[config.mk]
export PLATFORM = asap7
export DESIGN_NAME = lsu_sequencer
export DESIGN_NICKNAME = d
export VERILOG_FILES = /design/src/rtl/lsu_pkg.sv /design/src/rtl/lsu_align_check.sv /design/src/rtl/lsu_sequencer.sv
export SDC_FILE = /design/constraint.sdc
export NUM_CORES = 1
export LEC_CHECK = 0
export ABC_CLOCK_PERIOD_IN_PS = 426
export BUFFER_PORTS_ARGS = -buffer_cell BUFx2_ASAP7_75t_R
export CORE_ASPECT_RATIO = 0.7
export CORE_MARGIN = 1
export CORE_UTILIZATION = 30
export CORNER = TC
export CTS_BUF_LIST = BUFx16f_ASAP7_75t_R
export DETAILED_ROUTE_END_ITERATION = 8
export GPL_TIMING_DRIVEN = 0
export PLACE_DENSITY = 0.54
export SYNTH_ARGS = -nofsm -noshare
export SYNTH_HDL_FRONTEND = slang
export SYNTH_SLANG_ARGS = --single-unit
[constraint.sdc]
# times in ps, capacitances in fF
create_clock -name clk -period 426 [get_ports clk]
set_input_delay 85.2 -clock clk [delete_from_list [all_inputs] [get_ports clk]]
set_output_delay 85.2 -clock clk [all_outputs]
set_load 1 [all_outputs]
[src/rtl/lsu_pkg.sv]
// Shared types and encodings for the load/store sequencer and its alignment checker.
package lsu_pkg;

  typedef enum logic [1:0] {
    IDLE   = 2'd0,
    ACCESS = 2'd1,
    WAIT   = 2'd2,
    DONE   = 2'd3
  } lsu_state_e;

  localparam logic [2:0] F3_LB  = 3'b000;
  localparam logic [2:0] F3_LH  = 3'b001;
  localparam logic [2:0] F3_LW  = 3'b010;
  localparam logic [2:0] F3_LBU = 3'b100;
  localparam logic [2:0] F3_LHU = 3'b101;
  localparam logic [2:0] F3_SB  = 3'b000;
  localparam logic [2:0] F3_SH  = 3'b001;
  localparam logic [2:0] F3_SW  = 3'b010;

  // Access size lives in funct3[1:0]; funct3[2] only selects zero-extension for loads.
  localparam logic [1:0] SIZE_BYTE = 2'b00;
  localparam logic [1:0] SIZE_HALF = 2'b01;
  localparam logic [1:0] SIZE_WORD = 2'b10;
  localparam logic [1:0] SIZE_NONE = 2'b11;

endpackage

[src/rtl/lsu_align_check.sv]
// Combinational legality check for an RV32I load/store: size alignment plus funct3 validity.
module lsu_align_check (
  input  logic [2:0] funct3,
  input  logic [1:0] addr_lsb,
  input  logic       is_store,
  output logic       legal
);
  import lsu_pkg::*;

  logic size_ok;

  always_comb begin
    size_ok = 1'b0;
    case (funct3[1:0])
      SIZE_BYTE: size_ok = 1'b1;
      SIZE_HALF: size_ok = ~addr_lsb[0];
      SIZE_WORD: size_ok = (addr_lsb == 2'b00);
      default:   size_ok = 1'b0;
    endcase
    // Stores have no unsigned forms; loads reject 110 since RV32I has no LWU.
    legal = size_ok
          & ~(is_store & funct3[2])
          & ~(~is_store & (funct3 == 3'b110));
  end

endmodule

[src/rtl/lsu_sequencer.sv]
// Sequences one data-memory access per handshake: checks alignment, holds the dmem
// request stable, waits out the read latency and returns a one-cycle done pulse.
module lsu_sequencer #(
  parameter int READ_LATENCY = 1,
  parameter int XLEN         = 32
) (
  input  logic            clk,
  input  logic            reset,
  input  logic            start,
  input  logic            is_store,
  input  logic [2:0]      funct3,
  input  logic [XLEN-1:0] addr,
  input  logic [XLEN-1:0] store_data,
  output logic            busy,
  output logic            done,
  output logic            error,
  output logic [XLEN-1:0] load_data,
  output logic [XLEN-1:0] dmem_address,
  output logic [XLEN-1:0] dmem_data_in,
  output logic [2:0]      dmem_funct3,
  output logic            dmem_wren,
  input  logic [XLEN-1:0] dmem_data_out
);
  import lsu_pkg::*;

  localparam int              CNT_W    = 2;
  localparam logic [CNT_W-1:0] CNT_INIT = CNT_W'(READ_LATENCY - 1);

  lsu_state_e       state_q, state_d;
  logic             is_store_q, is_store_d;
  logic [2:0]       funct3_q, funct3_d;
  logic [XLEN-1:0]  addr_q, addr_d;
  logic [XLEN-1:0]  store_data_q, store_data_d;
  logic             error_q, error_d;
  logic [CNT_W-1:0] cnt_q, cnt_d;
  logic [XLEN-1:0]  load_data_q, load_data_d;
  logic             legal;

  lsu_align_check u_align_check (
    .funct3   (funct3),
    .addr_lsb (addr[1:0]),
    .is_store (is_store),
    .legal    (legal)
  );

  always_ff @(posedge clk) begin
    if (reset) begin
      state_q      <= IDLE;
      is_store_q   <= 1'b0;
      funct3_q     <= '0;
      addr_q       <= '0;
      store_data_q <= '0;
      error_q      <= 1'b0;
      cnt_q        <= '0;
      load_data_q  <= '0;
    end else begin
      state_q      <= state_d;
      is_store_q   <= is_store_d;
      funct3_q     <= funct3_d;
      addr_q       <= addr_d;
      store_data_q <= store_data_d;
      error_q      <= error_d;
      cnt_q        <= cnt_d;
      load_data_q  <= load_data_d;
    end
  end

  always_comb begin
    state_d      = state_q;
    is_store_d   = is_store_q;
    funct3_d     = funct3_q;
    addr_d       = addr_q;
    store_data_d = store_data_q;
    error_d      = error_q;
    cnt_d        = cnt_q;
    load_data_d  = load_data_q;

    case (state_q)
      IDLE: begin
        if (start) begin
          is_store_d   = is_store;
          funct3_d     = funct3;
          addr_d       = addr;
          store_data_d = store_data;
          error_d      = ~legal;
          state_d      = legal ? ACCESS : DONE;
        end
      end
      ACCESS: begin
        cnt_d   = CNT_INIT;
        state_d = is_store_q ? DONE : WAIT;
      end
      WAIT: begin
        if (cnt_q == '0) begin
          load_data_d = dmem_data_out;
          state_d     = DONE;
        end else begin
          cnt_d = cnt_q - 1'b1;
        end
      end
      DONE: state_d = IDLE;
      default: state_d = IDLE;
    endcase
  end

  // The request registers feed memory directly, so the request stays stable until the next accept.
  assign dmem_address = addr_q;
  assign dmem_data_in = store_data_q;
  assign dmem_funct3  = funct3_q;
  assign dmem_wren    = (state_q == ACCESS) & is_store_q;

  assign busy      = (state_q != IDLE);
  assign done      = (state_q == DONE);
  assign error     = (state_q == DONE) & error_q;
  assign load_data = load_data_q;

endmodule

==> results of run 1 <==
==> worst max-delay path: stages, from the launching register on <==
cell and delay (ps):
DFFHQNx1_ASAP7_75t_R 48, BUFx3_ASAP7_75t_R 29, BUFx2_ASAP7_75t_R 36, OR3x1_ASAP7_75t_R 34, INVx1_ASAP7_75t_R 9, BUFx2_ASAP7_75t_R 19
==> cells in the final DEF (no fill, tap or decap), types with 2 or more instances in the layout <==
cell type and n:
NAND2x1_ASAP7_75t_R 70, BUFx3_ASAP7_75t_R 8, OAI21x1_ASAP7_75t_R 2, OA21x2_ASAP7_75t_R 3
OR2x2_ASAP7_75t_R 2, BUFx12f_ASAP7_75t_R 8, AND4x1_ASAP7_75t_R 2, BUFx6f_ASAP7_75t_R 4
OR4x1_ASAP7_75t_R 33, OA211x2_ASAP7_75t_R 101, INVx2_ASAP7_75t_R 3, NOR2x1_ASAP7_75t_R 3
BUFx16f_ASAP7_75t_R 10, DFFHQNx1_ASAP7_75t_R 105, BUFx2_ASAP7_75t_R 225, AND2x2_ASAP7_75t_R 2
INVx1_ASAP7_75t_R 106
==> area by class of cell <==
class,instances,share of cell area
sequential,105,0.3593
multi-input combinational,224,0.2765
timing repair buffer,205,0.1754
buffer,41,0.05818
inverter,106,0.05459
clock buffer,10,0.03765
tap,88,0.03012
clock inverter,6,0.008214
==> how the worst max path moves through the flow <==
stage	start	to	slack (ps)
2_1_floorplan	state_q[1]	error	196
3_3_place_gp	reset	load_data[5]	161
3_5_place_dp	reset	load_data[6]	159
4_1_cts	state_q[1]	error	112
5_1_grt	state_q[1]	error	106
6_report	state_q[1]	error	116
==> report_power, final <==
part / leakage (nW) / internal, mW / switching, mW / total, mW
combinational: 48.4 / 0.151 / 0.125 / 0.277
sequential: 23.7 / 0.369 / 0.0257 / 0.395
clock: 5.67 / 0.168 / 0.119 / 0.286
==> logic make-up (layout without fill, tap and decap cells) <==
logic type | after synthesis | after routing | synth area share
DFF | 105 | 105 | 0.4800
buffers and inverters | 147 | 368 | 0.1506
AOI/OAI and AO/OA | 108 | 108 | 0.1977
and+or+nand+nor | 116 | 116 | 0.1717
==> flip-flops by register name (all words and copies together), names as in the netlist <==
register	cells
dmem_address	32
dmem_data_in	32
load_data	32
dmem_funct3	3
cnt_q	2
state_q	2
error_q	1
is_store_q	1
==> metrics by stage <==
| stage | cells | setup WS [ps] |
|---|---|---|
| 3_5_place_dp | 769 | 158.6 |
| 5_1_grt | 785 | 105.7 |
| 6_report | 785 | 116.4 |
| 4_1_cts | 785 | 112.4 |
| 2_1_floorplan | 476 | 195.5 |
| 3_3_place_gp | 769 | 161.4 |
==> metal layers <==
layer / global-route usage / vias to the layer above / routed length, um
M1: - / 2004 / -
M2: 0.1799 / 2583 / 744
M3: 0.1186 / 333 / 655
M4: 0.03384 / 108 / 176
M5: 0.02763 / 0 / 89
M6: 0 / 0 / 0
M7: 0 / - / 0
==> flow_summary.yaml, run 1 <==
power:
  worst_voltage_drop_across_the_vdd_grid_mv: 2.981
  p_total_uw: 958.3
  power_leakage_nw: 77.72
  pwr_per_cell_area_nw_per_um2: 11250
cts:
  clk-insertion-delay-late_ps: 49
  cts_inserted_buffers: 9
  post_cts.repair.setup_buffers: 0
  number_of_hold_buffers_added_after_cts: 0
  htreeDepth: 3
  clkSinkCount: 105
  clk_root_buffer_cell: "BUFx16f_ASAP7_75t_R"
  tritoncts: "done"
  ctsResizeCount: 0
  cts.path.max_buffers: 2
  clkSlewWorstSetupHoldPaths_ps: 16
global_route:
  maximum_number_of_pins_on_one_net_before_global_route_repair: 18
  first_pass_grt_wire_length_um: 2543
  gr_ovfl_total: 0
  grt_pass1_vias: 4867
  grt_util_all_layers: 0.07301
worst_setup_path:
  worst_ep_arrival_ps: 224
  timing_worst_setup_path_type: "reg -> out"
  critical_path_peak_fanout: 10
  critical_path_required_ps: 341
  critical_path_capture_point_type: "output port"
  timing.reg2reg.setup_slack_ps: 199
  worstReg2RegEnd: "dmem_data_in[17]"
  r2r.worst_path.cells: 5
  critPathLaunchType: "flip-flop"
  crit-reg2reg-launch: "state_q[0]"
place:
  postPlaceCellArea_um2: 81.30
  detailedPlacementHpwl_um: 1305
  portBuffers: 205
  routabilityCongestion: 0.5653
yosys:
  post_synth_inst_count: 476
  postSynthRegisterBits: 105
  postSynth.asyncResetShare: 0
  yosys.cell_types.count: 23
  netlist_area_pre_place_um2: 63.79
  yosys.area.top_type_share: 0.4800
  synthTopCellsByArea: "DFFHQNx1_ASAP7_75t_R, OA211x2_ASAP7_75t_R, NAND2x1_ASAP7_75t_R, INVx1_ASAP7_75t_R, OR4x1_ASAP7_75t_R"
  synth.cells.most_frequent: "DFFHQNx1_ASAP7_75t_R, INVx1_ASAP7_75t_R, OA211x2_ASAP7_75t_R"
  synthDominantAreaCellType: "DFFHQNx1_ASAP7_75t_R"
  post_synthesis_net_count: 579
  synthesis.yosys.warnings: 1
  postSynthAreaPerCell_um2: 0.1340
  ys_seq_area_frac: 0.4800
  synth_flop_cell: "DFFHQNx1_ASAP7_75t_R"
cells_and_area:
  final_design_area_no_fill_um2: 85.21
  multi_input_comb_area_um2: 23.56
  layout-drive-gt1-share: 0.5366
  layout.filler_cells: 1051
  postLayoutCoreUtil: 0.4125
  antenna_cells_inserted: 0
  nNetsFinal: 795
  area_growth_pct: 33.58
  layout.area.seq_um2: 30.62
status:
  outcome: "completed"
run:
  max_cap_violations: 0
die:
  fp.dieH_um: 14.20
  io_pins: 206
  chipWidth_um: 19.43
  die_area_um2: 275.9
  standard_cell_core_area_um2: 206.6
  start_util: 0.3088
  floorplan.rows: 44
sta:
  hold_viol_final: 0
  timing.final.crit_share: 0.7267
  setup_repair_after_global_routing_missed_its_margin: "false"
  slew_headroom: 0.8256
  worst-slew-pin-transition_ps: 55.82
  skew_ps: 4.344
  maxSlewViolCount: 0
  final_period_minus_worst_setup_slack_ps: 309.6
  final.setup.tns_ps: 0
  final.hold.worst_slack_ps: 66.81
  setup_viol: 0
  max_freq_ghz: 3.230
route:
  detailroute.via_count: 5028
  routed_wirelength_um: 1665
  wl_per_cell_um: 2.121
  dr.first_iter.drc_count: 147
  detailedRoute.firstPassIterationCount: 4
  vias_per_cell: 6.405
  drc_errors: 0
  antenna_left: 0
hold_path:
  min-delay-path-class: "in -> reg"
  min_delay_worst_endpoint: "dmem_address[31]"
  hold_start: "addr[31]"
  worstHoldPathCells: 2
(Power assumes the default switching activity.)
==> run 2, diff against run 1 <==
- ABC_AREA: default -> 1
- ABC_CLOCK_PERIOD_IN_PS: 426 -> 320
- clock period: 426 -> 320 ps (I/O delays scaled with it)
==> flow_summary.yaml, run 2 <==
sta:
  final_period_minus_worst_setup_slack_ps: 269.8
  skew_ps: 3.432
  setup_viol: 0
  maxSlewViolCount: 0
  hold_viol_final: 0
  timing.final.crit_share: 0.8430
  slew_headroom: 0.7968
  max_freq_ghz: 3.707
  final.hold.worst_slack_ps: 35.30
  final.setup.tns_ps: 0
  worst-slew-pin-transition_ps: 65.03
  setup_repair_after_global_routing_missed_its_margin: "false"
yosys:
  yosys.area.top_type_share: 0.4783
  yosys.cell_types.count: 22
  synthDominantAreaCellType: "DFFHQNx1_ASAP7_75t_R"
  post_synth_inst_count: 513
  netlist_area_pre_place_um2: 64.02
  ys_seq_area_frac: 0.4783
  synth.most_common_cell: "OA21x2_ASAP7_75t_R"
  synth.cells.most_frequent: "OA21x2_ASAP7_75t_R, INVx1_ASAP7_75t_R, DFFHQNx1_ASAP7_75t_R"
  postSynth.asyncResetShare: 0
  postSynthRegisterBits: 105
  post_synthesis_net_count: 616
  synthTopCellsByArea: "DFFHQNx1_ASAP7_75t_R, OA21x2_ASAP7_75t_R, INVx1_ASAP7_75t_R, AOI21x1_ASAP7_75t_R, BUFx2_ASAP7_75t_R"
  synthesis.yosys.warnings: 1
  postSynthAreaPerCell_um2: 0.1248
  synth_flop_cell: "DFFHQNx1_ASAP7_75t_R"
cells_and_area:
  layout-drive-gt1-share: 0.5907
  most-common-layout-cells: "BUFx2_ASAP7_75t_R, OA21x2_ASAP7_75t_R, INVx1_ASAP7_75t_R"
  antenna_cells_inserted: 0
  layout.filler_cells: 1062
  layout_commonest_cell: "BUFx2_ASAP7_75t_R"
  final_design_area_no_fill_um2: 85.44
  area_growth_pct: 33.45
  nNetsFinal: 831
  postLayoutCoreUtil: 0.4136
route:
  dr.first_iter.drc_count: 69
  routed_wirelength_um: 1592
  vias_per_cell: 6.038
  drc_errors: 0
  wl_per_cell_um: 1.939
  detailroute.via_count: 4957
  antenna_left: 0
  detailedRoute.firstPassIterationCount: 2
worst_setup_path:
  worst_ep_arrival_ps: 206
  critPathLaunchType: "flip-flop"
  timing_worst_setup_path_type: "reg -> out"
  critical_path_capture_point_type: "output port"
  critical_path_required_ps: 256
  critical_path_peak_fanout: 5
cts:
  number_of_hold_buffers_added_after_cts: 0
  ctsResizeCount: 0
  clkSinkCount: 105
  clk_root_buffer_cell: "BUFx16f_ASAP7_75t_R"
  clkSlewWorstSetupHoldPaths_ps: 18
  tritoncts: "done"
  cts.path.max_buffers: 2
  clk-insertion-delay-late_ps: 49
  cts_inserted_buffers: 9
  htreeDepth: 3
  post_cts.repair.setup_buffers: 0
place:
  postPlaceCellArea_um2: 81.46
  portBuffers: 204
  detailedPlacementHpwl_um: 1260
  routabilityCongestion: 0.5754
die:
  io_pins: 206
  start_util: 0.3099
  die_area_um2: 276.8
  fp.dieH_um: 14.22
  chipWidth_um: 19.46
  standard_cell_core_area_um2: 206.6
  floorplan.rows: 44
global_route:
  maximum_number_of_pins_on_one_net_before_global_route_repair: 19
  grt_util_all_layers: 0.07082
  grt.m2_usage: 0.1600
  grt_busiest_layer: "M2"
  groute.layer.m4.usage: 0.05538
  gr_ovfl_total: 0
  first_pass_grt_wire_length_um: 2453
  m3_usage_in_global_routing: 0.1098
  grt_pass1_vias: 4874
power:
  worst_voltage_drop_across_the_vdd_grid_mv: 3.884
  power_leakage_nw: 80.04
  pwr_per_cell_area_nw_per_um2: 13330
hold_path:
  min-delay-path-class: "in -> reg"
status:
  outcome: "completed"
run:
  max_cap_violations: 0
run 2: cell types whose count changed in the layout (fill, tap and decap cells not counted), moves of 33 or more:
cell	delta
OA21x2_ASAP7_75t_R	+167
OA211x2_ASAP7_75t_R	-101
INVx1_ASAP7_75t_R	+34
OR4x1_ASAP7_75t_R	-33
NAND2x1_ASAP7_75t_R	-66
AOI21x1_ASAP7_75t_R	+35
run 2: worst paths after layout:
kind	endpoint	startpoint	depth (start not counted)	slack [ps]
worst max-delay path	error	state_q[1]	3	50
worst min-delay path	dmem_address[7]	addr[7]	2	35
worst max register to register	load_data[28]	state_q[1]	8	64
worst min register to register	cnt_q[1]	cnt_q[1]	2	64
run 2: logic make-up after synthesis:
logic type             Yosys count  share of synthesized area
AO/OA/AOI/OAI                  208                     0.3393
buffers and inverters          176                     0.1464
flip-flops                     105                     0.4783
AND/OR/NAND/NOR                 24                    0.03598
run 2: layer usage:
| metal | part of all wire | vias to the layer above | routed length (um) |
|---|---|---|---|
| M7 | 0 | - | 0 |
| M6 | 0 | 0 | 0 |
| M5 | 0.060 | 0 | 95 |
| M4 | 0.15 | 99 | 238 |
| M3 | 0.36 | 317 | 578 |
| M2 | 0.43 | 2531 | 680 |
| M1 | - | 2010 | - |
run 2: metrics by stage:
step | total power, mW | instances | setup WS [ps]
final | 1.139 | 821 | 50.23
after global routing | 1.175 | 821 | 41.85
after CTS | 1.149 | 821 | 44.16
after detailed placement | 0.7798 | 805 | 62.78
after global placement | 0.7784 | 805 | 65.58
after floorplan | 0.6838 | 513 | 79.92
run 2: worst max-delay path, cell delays in order (launching register included):
cell                  delay, ps
DFFHQNx1_ASAP7_75t_R         75
NOR2x1_ASAP7_75t_R           34
AND2x2_ASAP7_75t_R           29
BUFx2_ASAP7_75t_R            19
run 2: where the power goes:
group	internal [mW]	switching [mW]	total (mW)
Clock	0.206	0.166	0.372
Sequential	0.465	0.0138	0.479
Combinational	0.153	0.135	0.288
run 2: layout make-up:
| cell class | instances | area (um^2) | area share |
|---|---|---|---|
| tap | 88 | 2.566 | 0.03003 |
| inverter | 143 | 6.313 | 0.07389 |
| multi-input combinational | 232 | 24.03 | 0.2812 |
| timing repair buffer | 204 | 14.87 | 0.1741 |
| sequential | 105 | 30.62 | 0.3584 |
| clock inverter | 7 | 1.094 | 0.01280 |
| clock buffer | 9 | 2.887 | 0.03379 |
| buffer | 33 | 3.062 | 0.03584 |
==> run 3, diff against run 2 <==
- ABC_CLOCK_PERIOD_IN_PS: 320 -> 260
- clock period: 320 -> 260 ps (I/O delays scaled with it)
==> flow_summary.yaml, run 3 (synthesis gave the netlist of run 2 again) <==
sta:
  hold_viol_final: 0
  maxSlewViolCount: 0
  max_freq_ghz: 4.027
  timing.final.crit_share: 0.9551
  final_period_minus_worst_setup_slack_ps: 248.3
  slew_headroom: 0.7968
  final.setup.tns_ps: 0
  setup_viol: 0
  skew_ps: 3.460
  worst-slew-pin-transition_ps: 65.02
  setup_repair_after_global_routing_missed_its_margin: "false"
cts:
  htreeDepth: 3
  cts_inserted_buffers: 9
  number_of_hold_buffers_added_after_cts: 0
  clk_root_buffer_cell: "BUFx16f_ASAP7_75t_R"
  cts.path.max_buffers: 2
  tritoncts: "done"
  clkSinkCount: 105
  clk-insertion-delay-late_ps: 49
  clkSlewWorstSetupHoldPaths_ps: 18
place:
  portBuffers: 204
  routabilityCongestion: 0.5754
  placed_cells: 805
  detailedPlacementHpwl_um: 1260
cells_and_area:
  nNetsFinal: 831
  layout.filler_cells: 1061
  layout-drive-gt1-share: 0.5921
  antenna_cells_inserted: 0
  layout.area.seq_um2: 30.63
  area_growth_pct: 33.48
  most-common-layout-cells: "BUFx2_ASAP7_75t_R, OA21x2_ASAP7_75t_R, INVx1_ASAP7_75t_R"
  multi_input_comb_area_um2: 24.03
  layout_commonest_cell: "BUFx2_ASAP7_75t_R"
  layout.cells.non_filler: 821
worst_setup_path:
  worst_ep_arrival_ps: 196
  critical_path_peak_fanout: 5
  worstPathCellList: "NOR2x1 > AND2x2 > BUFx2"
  number_of_buffer_and_inverter_stages_on_the_critical_path: 1
  cp_slowest_stage_delay_ps: 74
  critical_path_capture_point_type: "output port"
  cp_slowest_cell: "DFFHQNx2_ASAP7_75t_R"
  crit_family: "flip-flops"
  critical_path_required_ps: 208
  critPathLaunchType: "flip-flop"
  timing_worst_setup_path_type: "reg -> out"
power:
  power_frac_clock: 0.327
  p_total_mw: 1.402
  pwr_per_cell_area_nw_per_um2: 16410
  worst_voltage_drop_across_the_vdd_grid_mv: 4.781
  power_leakage_nw: 80.10
  power.internal_mw: 1.015
  combinationalPowerShare: 0.253
  p_switching_uw: 387.3
  switching_share: 0.2763
  pwr-share-seq: 0.420
route:
  antenna_left: 0
  wl_per_cell_um: 1.939
  dr.first_iter.drc_count: 68
  detailroute.via_count: 4961
  vias_per_cell: 6.043
  drc_errors: 0
  wl_m4_um: 239
  detail_route.wirelength.m2_um: 680
  routed_wirelength_um: 1592
  detailedRoute.firstPassIterationCount: 2
  wl_m3_um: 577
die:
  io_pins: 206
  floorplan.rows: 44
  fp.dieH_um: 14.22
  start_util: 0.3099
  die_area_um2: 276.8
  standard_cell_core_area_um2: 206.6
  chipWidth_um: 19.46
global_route:
  grt_util_all_layers: 0.07082
  grt_pass1_vias: 4874
  gr_ovfl_total: 0
  maximum_number_of_pins_on_one_net_before_global_route_repair: 19
  first_pass_grt_wire_length_um: 2453
run:
  max_cap_violations: 0
hold_path:
  min-delay-path-class: "in -> reg"
status:
  outcome: "completed"
## run 3: cell types whose count changed in the layout (fill, tap and decap cells not counted)
cell / before / now
DFFHQNx1_ASAP7_75t_R: 105 / 104
DFFHQNx2_ASAP7_75t_R: 0 / 1
## run 3: what timing repair did
| item | CTS | global route |
|---|---|---|
| setup buffers | 0 | 0 |
| endpoints found under the setup margin | 1 | 0 |
| resized for setup | 1 | 0 |
## run 3: path summary, 6_finish.rpt
check | from | end | slack (ps) | cells past startpoint
max | state_q[1] | error | 12 | 3
min | addr[7] | dmem_address[7] | 23 | 2
max reg2reg | state_q[1] | load_data[28] | 12 | 8
min reg2reg | cnt_q[1] | cnt_q[1] | 64 | 2
## run 3: stage by stage
| step | hold slack (ps) | setup WS [ps] | util | cell area (um^2) |
|---|---|---|---|---|
| global route | 21.18 | 3.934 | 0.4137 | 85.45 |
| CTS | 21.40 | 5.359 | 0.4137 | 85.45 |
| global placement | 61.92 | 6.865 | 0.3943 | 81.46 |
| floorplan | 60.22 | 19.92 | - | 64.02 |
| finish | 23.30 | 11.69 | 0.4137 | 85.45 |
| detailed placement | 64.32 | 5.602 | 0.3943 | 81.46 |
## run 3: layer usage
| layer | part of all wire | up-vias | track usage |
|---|---|---|---|
| M4 | 0.15 | 99 | 0.05538 |
| M1 | - | 2010 | - |
| M3 | 0.36 | 317 | 0.1098 |
| M7 | 0 | - | 0 |
| M2 | 0.43 | 2535 | 0.1600 |
| M6 | 0 | 0 | 0 |
| M5 | 0.060 | 0 | 0.02640 |
## run 3: power groups by stage
| stage | Sequential (mW) | Combinational [mW] | Clock [mW] |
|---|---|---|---|
| final | 0.589 | 0.354 | 0.458 |
| after global placement | 0.604 | 0.354 | 0 |
| after detailed placement | 0.604 | 0.356 | 0 |
| after global routing | 0.591 | 0.375 | 0.480 |
| after floorplan | 0.602 | 0.240 | 0 |
| after CTS | 0.590 | 0.358 | 0.466 |
## run 3: cell type report
| cell class | count | area share |
|---|---|---|
| sequential | 105 | 0.3585 |
| clock buffer | 9 | 0.03378 |
| multi-input combinational | 232 | 0.2812 |
| tap | 88 | 0.03003 |
| inverter | 143 | 0.07388 |
| timing repair buffer | 204 | 0.1740 |
| clock inverter | 7 | 0.01280 |
| buffer | 33 | 0.03583 |
